## src/rtl/tdc_hit_classifier.sv

```systemverilog
// tdc_hit_classifier: per-channel TDC leading-edge finder, particle classifier and hit FIFO; define TDC_HITCNT_EN for per-class hit counters
module tdc_hit_classifier #(
  parameter logic [4:0] CH = 5'd0,
  parameter int NTAP = 32,
  parameter int NCLASS = 3,
  parameter int FIFO_DEPTH = 16,
  parameter int CT_W = 16
) (
  input  logic              clk,
  input  logic              rst,
  input  logic [NTAP+3:0]   tap_snap,
  input  logic              snap_vld,
  output logic [NCLASS-1:0] class_hit,
  output logic              hit_rdy,
  output logic [31:0]       DataOut,
  input  logic [31:0]       DataIn,
  input  logic [7:0]        Address,
  input  logic              Read,
  input  logic              Write
);
  localparam int AW = $clog2(FIFO_DEPTH);
  localparam logic [8:0] CFG_M = 9'h100 | 9'((1 << NCLASS) - 1);
  localparam logic [63:0] WIN1_D = 64'h0000_F000;
  localparam logic [63:0] WIN2_D = 64'h0F00_0000;
  logic [CT_W-1:0] r_coarse, r_stamp;
  logic [NTAP-1:0] w_edge, r_edge;
  logic [NTAP-1:0] r_win [4];
  logic [8:0] r_cfg;
  logic [31:0] r_mem [FIFO_DEPTH];
  logic [AW-1:0] r_wp, r_rp;
  logic [6:0] r_cnt;
  logic r_ovf;
  logic [NCLASS-1:0] r_class_hit, w_cls;
  logic [31:0] r_dout, w_rdata, w_rec, w_hitcnt;
  logic [5:0] w_fine;
  logic [1:0] w_widx;
  logic [63:0] w_wx;
  logic [2:0] w_off;
  logic w_multi, w_sel, w_rd, w_wr, w_clr, w_full, w_empty, w_push, w_pop, w_unused;
  assign w_edge = {NTAP{snap_vld}} & tap_snap[NTAP:1] & tap_snap[NTAP+1:2] & tap_snap[NTAP+2:3] & ~tap_snap[NTAP+3:4];
  assign w_multi = |(r_edge & (r_edge - 1'b1));
  assign w_sel = Address[7:3] == CH;
  assign w_off = Address[2:0];
  assign w_widx = 2'(w_off - 3'd1);
  assign w_rd = Read & w_sel;
  assign w_wr = Write & w_sel & ~Read;
  assign w_clr = w_wr & (w_off == 3'd0) & DataIn[9];
  assign w_empty = r_cnt == 7'd0;
  assign w_full = r_cnt == 7'(FIFO_DEPTH);
  assign w_pop = w_rd & (w_off == 3'd5) & ~w_empty;
  assign w_push = |r_edge & r_cfg[8] & (~w_full | w_pop);
  assign w_rec = {w_multi, 4'(w_cls), w_fine, 21'(r_stamp)};
  assign w_wx = 64'(r_win[w_widx]);
  assign w_unused = ^{tap_snap[0], w_wx[63:32]};
  assign class_hit = r_class_hit;
  assign hit_rdy = ~w_empty;
  assign DataOut = r_dout;
  // Leading-edge encode and per-class window match on the stage-1 edge vector
  always_comb begin
    w_fine = '0;
    w_cls = '0;
    for (int k = NTAP - 1; k >= 0; k--) if (r_edge[k]) w_fine = 6'(k);
    for (int j = 0; j < NCLASS; j++) w_cls[j] = r_cfg[j] & |(r_edge & r_win[j]);
  end
  // Register read mux; window slots beyond NCLASS read as zero
  always_comb begin
    w_rdata = '0;
    case (w_off)
      3'd0: w_rdata = 32'(r_cfg);
      3'd1, 3'd2, 3'd3, 3'd4: w_rdata = (int'(w_widx) < NCLASS) ? w_wx[31:0] : 32'h0;
      3'd5: w_rdata = w_empty ? 32'h0 : r_mem[r_rp];
      3'd6: w_rdata = {r_ovf, 24'h0, r_cnt};
      default: w_rdata = w_hitcnt;
    endcase
  end
  // Free-running coarse counter and stage-1 edge/stamp capture
  always_ff @(posedge clk or posedge rst)
    if (rst) begin
      r_coarse <= '0;
      r_edge <= '0;
      r_stamp <= '0;
    end else begin
      r_coarse <= r_coarse + 1'b1;
      r_edge <= w_edge;
      r_stamp <= r_coarse;
    end
  // Bus-writable config and windows; a concurrent Read suppresses the write
  always_ff @(posedge clk or posedge rst)
    if (rst) begin
      r_cfg <= '0;
      r_win[0] <= '1;
      r_win[1] <= WIN1_D[NTAP-1:0];
      r_win[2] <= WIN2_D[NTAP-1:0];
      r_win[3] <= '0;
    end else if (w_wr) begin
      if (w_off == 3'd0) r_cfg <= DataIn[8:0] & CFG_M;
      if (w_off inside {[3'd1:3'd4]} && int'(w_widx) < NCLASS) r_win[w_widx] <= NTAP'(DataIn);
    end
  // FIFO pointers, occupancy and sticky overflow; a full push is only accepted alongside a pop
  always_ff @(posedge clk or posedge rst)
    if (rst) begin
      r_wp <= '0;
      r_rp <= '0;
      r_cnt <= '0;
      r_ovf <= 1'b0;
    end else if (w_clr) begin
      r_wp <= '0;
      r_rp <= '0;
      r_cnt <= '0;
      r_ovf <= 1'b0;
    end else begin
      r_wp <= r_wp + AW'(w_push);
      r_rp <= r_rp + AW'(w_pop);
      r_cnt <= r_cnt + 7'(w_push) - 7'(w_pop);
      r_ovf <= (w_wr && w_off == 3'd6) ? 1'b0 : r_ovf | (|r_edge & r_cfg[8] & w_full & ~w_pop);
    end
  // Record storage, written on accepted pushes
  always_ff @(posedge clk)
    if (w_push & ~w_clr) r_mem[r_wp] <= w_rec;
  // Stage-2 trigger pulse and registered bus read data
  always_ff @(posedge clk or posedge rst)
    if (rst) begin
      r_class_hit <= '0;
      r_dout <= '0;
    end else begin
      r_class_hit <= w_cls;
      r_dout <= w_rd ? w_rdata : 32'h0;
    end
`ifdef TDC_HITCNT_EN
  logic [7:0] r_hc [4];
  // Per-class saturating hit counters, cleared by reset or CFG[9]
  always_ff @(posedge clk or posedge rst)
    if (rst) begin
      for (int j = 0; j < 4; j++) r_hc[j] <= '0;
    end else if (w_clr) begin
      for (int j = 0; j < 4; j++) r_hc[j] <= '0;
    end else begin
      for (int j = 0; j < NCLASS; j++) if (w_cls[j] && r_hc[j] != 8'hFF) r_hc[j] <= r_hc[j] + 8'd1;
    end
  assign w_hitcnt = {r_hc[3], r_hc[2], r_hc[1], r_hc[0]};
`else
  assign w_hitcnt = 32'h0;
`endif
endmodule

```

## config.mk

```make
export PLATFORM = ihp-sg13g2
export DESIGN_NAME = tdc_hit_classifier
export DESIGN_NICKNAME = d
export VERILOG_FILES = /design/src/rtl/tdc_hit_classifier.sv
export SDC_FILE = /design/constraint.sdc
export NUM_CORES = 1
export LEC_CHECK = 0
export ABC_AREA = 1
export BUFFER_PORTS_ARGS = -buffer_cell sg13g2_buf_2
export CORE_ASPECT_RATIO = 1.4
export CORE_MARGIN = 30
export CORE_UTILIZATION = 60
export DETAILED_ROUTE_END_ITERATION = 8
export GPL_TIMING_DRIVEN = 1
export PLACE_DENSITY = 0.86
export RECOVER_POWER = 100
export SYNTH_ARGS = -nofsm -noshare
export SYNTH_HDL_FRONTEND = slang
export SYNTH_SLANG_ARGS = --single-unit
```

## constraint.sdc

```tcl
create_clock -name clk -period 5.2 [get_ports clk]
set_input_delay 0 -clock clk [delete_from_list [all_inputs] [get_ports clk]]
set_output_delay 0 -clock clk [all_outputs]
set_load 0.03 [all_outputs]
```

==> results of run 1 <==
[power groups by stage]
stage	combinational [W]	clock [W]	sequential [W]
floorplan	0.000357	0	0.00656
global route	0.000587	0.00426	0.00653
CTS	0.000501	0.00409	0.00653
finish	0.000540	0.00413	0.00653
global placement	0.000444	0	0.00657
detailed placement	0.000458	0	0.00658
[layer usage]
metal	up-vias	share of wire	GRT usage
Metal5	-	0.0042	0
Metal4	147	0.15	0.03677
Metal3	2107	0.38	0.1706
Metal2	12790	0.47	0.3303
Metal1	12770	-	-
[through the flow]
step	total power, W	hold WS, ns	util
3_5_place_dp	0.007035	0.1267	0.6497
5_1_grt	0.01138	0.07508	0.7167
6_report	0.01121	0.1214	0.7167
2_1_floorplan	0.006922	0.05814	-
3_3_place_gp	0.007018	0.1213	0.6497
4_1_cts	0.01112	0.02614	0.7180
[path summary, 6_finish.rpt]
kind                                      end         start
worst max-delay path            r_mem[11][23]    Address[5]
worst min-delay path                r_win[76]    Address[0]
worst max register to register  r_mem[11][23]      r_cnt[1]
worst min register to register    r_stamp[13]  r_coarse[13]
max in group asynchronous           r_win[56]           rst
min in group asynchronous          DataOut[6]           rst
[cells by family (layout without fill, tap and decap cells)]
| group | count (synthesis) | count (layout) |
|---|---|---|
| XOR/XNOR | 19 | 19 |
| multiplexers | 62 | 62 |
| AO/OA/AOI/OAI | 1001 | 1001 |
| flip-flops | 615 | 615 |
| other | 1 | 400 |
| buffers and inverters | 679 | 1060 |
| AND/OR/NAND/NOR | 995 | 995 |
[critical path: stages]
cell	delay [ns]
dlygate4sd3_1	0.40
buf_2	0.10
nor4_1	0.19
dlygate4sd3_1	0.43
nand2_1	0.13
nor2_1	0.24
inv_1	0.21
nand4_1	0.10
nand2_1	0.16
inv_1	0.08
nand2_1	0.08
nor2_1	0.24
nand2_1	0.21
buf_1	0.20
buf_1	0.22
buf_1	0.21
buf_1	0.17
mux2_1	0.16
[state kept, by name, indices dropped and copies added (netlist names), 7 cells and up]
| register | cells |
|---|---|
| r_coarse | 16 |
| r_cnt | 7 |
| r_mem | 400 |
| r_edge | 32 |
| r_win | 96 |
| r_stamp | 16 |
| DataOut | 32 |
[what timing repair did]
item | 4_1_cts | 5_1_grt
hold buffers | 100 | 0
hold endpoints to repair | 139 | 0
setup buffers | 0 | 0
[cell usage after synthesis]
master and instances:
a21o_1 8, a21oi_1 310, a21oi_2 1, a221oi_1 25, a22oi_1 35, and2_1 1, and4_1 1, buf_1 223
buf_16 1, buf_2 49, buf_4 7, buf_8 4, dfrbpq_1 615, inv_1 378, inv_2 11, inv_4 6
mux2_1 62, nand2_1 558, nand2_2 7, nand2b_1 3, nand2b_2 1, nand3_1 183, nand3b_1 1, nand4_1 14
nor2_1 126, nor2_2 12, nor2b_1 15, nor2b_2 2, nor3_1 61, nor4_1 4, nor4_2 1, o21ai_1 622
or2_1 2, or3_1 3, tiehi 1, xnor2_1 8, xor2_1 11
[cell type report]
cell class                      count  area (um2)
Sequential cell                   615       30130
Clock buffer                       97        4400
Fill cell                        3531       25050
Timing Repair Buffer              567        5147
Clock inverter                      1       5.443
Inverter                          395        2197
Tie cell                          400        2903
Multi-Input combinational cell   2077       18590
==> flow_metrics.tcl, run 1 <==
set metrics [dict create \
    status "complete, but fails checks" \
    violations "fanout limit" \
    grt_pass1_vias 26120 \
    hold_depth 4 \
    fp.dieArea_um2 128600 \
    synth_top_cell_by_area "dfrbpq_1" \
    vias_per_cell 6.699 \
    ys_types 37 \
    worstSetupStartpointType "input port" \
    yosys-top-cells-area "dfrbpq_1 (57%), o21ai_1 (11%), nand2_1 (7.6%)" \
    antenna_found_initial 0 \
    fin_crit_ns 3.324 \
    core_um2 88420 \
    hold_class "input port to flop" \
    drc 0 \
    power_switching_w 0.001839 \
    slew_headroom 0.8054 \
    drive_above_1_share 0.04817 \
    nets 4231 \
    slew_violations 0 \
    layout_commonest_cell "o21ai_1" \
    route.vias.total 27810 \
    first_pass_iters 6 \
    crit_type "input port to flop" \
    layout_setup_ws_ns 1.876 \
    clk_pin_slew_ns 0.03 \
    cts_root_buf "buf_16" \
    crit_fanout 8 \
    place.port_buffers 115 \
    period_share 0.6393 \
    synth_xor_area_frac 0.005179 \
    diodes 0 \
    setup-violations-final 0 \
    arrival_ns 3.53 \
    crit_path_end_kind "flop" \
    max-cap-violations 0 \
    final_antenna_net_count 0 \
    seq_area_frac_synth 0.5657 \
    synth_top_area_frac 0.5657 \
    clkSinkCount 615 \
    cts_buffers 94 \
    combinationalPowerShare 0.048 \
    dr_wl_metal3_um 49170 \
    fin_worst_skew_ns 0.01125 \
    clock_path_buffers 3 \
    swShare 0.1641 \
    drtIter0Drc 2715 \
    required_ns 5.41 \
    wl_per_cell_um 31.57 \
    clk_latency_ns 0.33 \
    synth-simple-area-share 0.1483 \
    syn_inst 3372 \
    ios 117 \
    dp_hpwl_um 88310 \
    wl_metal4_um 19300 \
    ir_drop_mv 4.127 \
    tightest_slew_ns 0.4878 \
    initial_core_util 0.6023 \
    fmax_mhz 300.8 \
    muxShareOfSynthArea 0.02112 \
    tapCellCount 0 \
    grt.overflow.total 0 \
    h-tree-depth 4 \
    routed_wl_um 131100 \
    clkPwrFrac 0.369 \
    design_area_um2 63370 \
    power.internal_w 0.009365 \
    fp.dieH_um 412.5 \
    die-width_um 311.8 \
    synth_comb_area_leader "compound AO/OA/AOI/OAI gates" \
    cts_resized 0 \
    synth.cell_area_um2 53260 \
    grt_setup_unrepaired "false" \
    placed_cells 3954 \
    grt_use_total 0.1293 \
    cts_tree "built" \
    p_seq_frac 0.583 \
    synth-compound-area-share 0.1749 \
    synth-seq-cells 615 \
    yosys_warnings 1 \
    tns_ns 0 \
    wl_metal2_um 62060 \
    avgSynthCellArea_um2 15.79 \
    drv_fanout 1 \
    place_ws_ns 2.309 \
    layout_common_cells "o21ai_1 (622), dfrbpq_1 (615), nand2_1 (561), tiehi (400), buf_1 (398)" \
    grt_max_degree 17 \
    reg2regPathDepth 20 \
    hold_viol 0 \
    routabilityCongestion 0.5681 \
    stdcell_count 4152 \
    num_rows 93 \
    power_density_nw_per_um2 176.8 \
    leakagePower_nw 2050 \
    grt_pass1_wl_um 195000 \
    placed_area_um2 57450 \
    r2r_setup_slack_ns 2.12 \
    syn2layout_area_growth_pct 19.00 \
]
(Power assumes the default switching activity.)
==> run 2: changes to the inputs <==
==> constraint.sdc (replaced) <==
create_clock -name clk -period 3.2 [get_ports clk]
set_input_delay 0 -clock clk [delete_from_list [all_inputs] [get_ports clk]]
set_output_delay 0 -clock clk [all_outputs]
set_load 0.03 [all_outputs]
==> run 2 against run 1 <==
The flow still finishes with violations (fanout limit); clock power increased by 63%; register-to-register slack lost 1.9 ns; highest routed layer unchanged; hold slack got worse by 0.024 ns; largest cell class unchanged; global-route usage grew 0.45 points; total power increased by 63%; die area unchanged; final cell count up 0.46%; via count is 2.4% higher; first-iteration DRC count is 17% higher; non-clock buffer count increased by 19; final area rose by 0.23%.
==> flow_metrics.tcl, run 2 (synthesized netlist as in run 1, its figures left out) <==
set metrics [dict create \
    status "complete, but fails checks" \
    violations "fanout limit" \
    hold_class "input port to flop" \
    drive_above_1_share 0.04891 \
    h-tree-depth 4 \
    reg_top3 "r_mem x400, r_win x96" \
    core_um2 88420 \
    cts_tree "built" \
    power_density_nw_per_um2 287.3 \
    postCtsSetupRepairBufs 0 \
    routabilityCongestion 0.5995 \
    largest_register_ffs 400 \
    diodes 0 \
    dr_wl_metal3_um 49290 \
    tightest_slew_ns 0.7530 \
    fin_crit_ns 2.983 \
    tns_ns 0 \
    grt.overflow.total 0 \
    cts_root_buf "buf_16" \
    leakagePower_nw 2048 \
    final_antenna_net_count 0 \
    vias_per_cell 6.830 \
    ios 117 \
    place.port_buffers 115 \
    clkSinkCount 615 \
    fin_worst_skew_ns 0.01377 \
    slew_violations 0 \
    layout_common_cells "o21ai_1 (622), dfrbpq_1 (615), nand2_1 (561), buf_1 (415), tiehi (400)" \
    layout_commonest_cell "o21ai_1" \
    grt_use_total 0.1339 \
    ir_drop_mv 8.631 \
    period_share 0.9322 \
    crit_fanout 6 \
    drtIter0Drc 3164 \
    hold_viol 0 \
    clk_latency_ns 0.33 \
    grt_pass1_wl_um 199500 \
    grt_setup_unrepaired "false" \
    drv_fanout 1 \
    nets 4250 \
    clock_path_buffers 3 \
    tapCellCount 0 \
    die-width_um 311.8 \
    regMostFlops "r_mem" \
    cts_resized 0 \
    hold_buffers 98 \
    num_rows 93 \
    place_ws_ns 0.6954 \
    max-cap-violations 0 \
    worstSetupStartpointType "flop" \
    wl_metal4_um 22370 \
    slew_headroom 0.6997 \
    wl_per_cell_um 32.48 \
    first_pass_iters 6 \
    placed_area_um2 57670 \
    fp.dieArea_um2 128600 \
    syn2layout_area_growth_pct 19.27 \
    setup-violations-final 0 \
    grt_pass1_vias 26350 \
    grt_max_degree 17 \
    cts_buffers 94 \
    clk_pin_slew_ns 0.03 \
    antenna_found_initial 0 \
    fmax_mhz 335.2 \
    routed_wl_um 135500 \
    route.vias.total 28490 \
    design_area_um2 63520 \
    wl_metal2_um 63190 \
    drc 0 \
    total_power_w 0.01825 \
    dp_hpwl_um 88860 \
    crit_type "flop to flop" \
    required_ns 3.40 \
    initial_core_util 0.6023 \
    fp.dieH_um 412.5 \
    arrival_ns 3.19 \
    crit_path_end_kind "flop" \
    layout_setup_ws_ns 0.2169 \
]
## run 2: final timing paths
| check | cells after the start | endpoint | slack (ns) | from |
|---|---|---|---|---|
| max | 23 | r_cnt[6] | 0.22 | r_edge[1] |
| min | 4 | DataOut[27] | 0.1 | Address[1] |
| max reg2reg | 23 | r_cnt[6] | 0.22 | r_edge[1] |
| min reg2reg | 0 | r_stamp[13] | 0.22 | r_coarse[13] |
| max in group asynchronous | 6 | r_edge[15] | 2.06 | rst |
| min in group asynchronous | 3 | r_win[40] | 0.26 | rst |
## run 2: power by group
part	switching [W]	internal, W
clock network	0.00231	0.00440
logic	0.000612	0.000299
registers	0.000101	0.0105
## run 2: final cells by class
cell class                 instances  area, um2
clock buffer                      97       4400
clock inverter                     1      5.443
fill                            3502      24900
inverter                         395       2201
multi-input combinational       2077      18590
sequential                       615      30130
tie                              400       2903
timing repair buffer             586       5291
## run 2: per-stage QoR
stage,cells,hold slack [ns],utilization
2_1_floorplan,3771,0.05814,-
3_3_place_gp,3975,0.1204,0.6522
3_5_place_dp,3975,0.1247,0.6522
4_1_cts,4171,0.02486,0.7201
5_1_grt,4171,0.04361,0.7184
6_report,4171,0.09724,0.7184
## run 2: critical path, cell delays in order (launching register included)
cell      delay [ns]
dfrbpq_1        0.27
nor2_1          0.15
nor2b_1         0.24
nand2_2         0.13
inv_4           0.04
nand2_2         0.10
nor2_2          0.10
inv_4           0.06
o21ai_1         0.27
inv_2           0.09
nor2_1          0.17
inv_1           0.12
o21ai_1         0.08
nand2_1         0.12
inv_4           0.04
nand2_1         0.12
o21ai_1         0.14
nand2b_2        0.11
nor2_2          0.09
nand3_1         0.16
nor2_2          0.08
a21oi_2         0.05
o21ai_1         0.10
a21oi_1         0.05
## run 2: routing by layer
metal   up-vias  global-route usage  part of all wire
Metal4      175             0.04291              0.17
Metal5        -                   0            0.0047
Metal2    13140              0.3448              0.47
Metal1    12790                   -                 -
Metal3     2381              0.1703              0.36
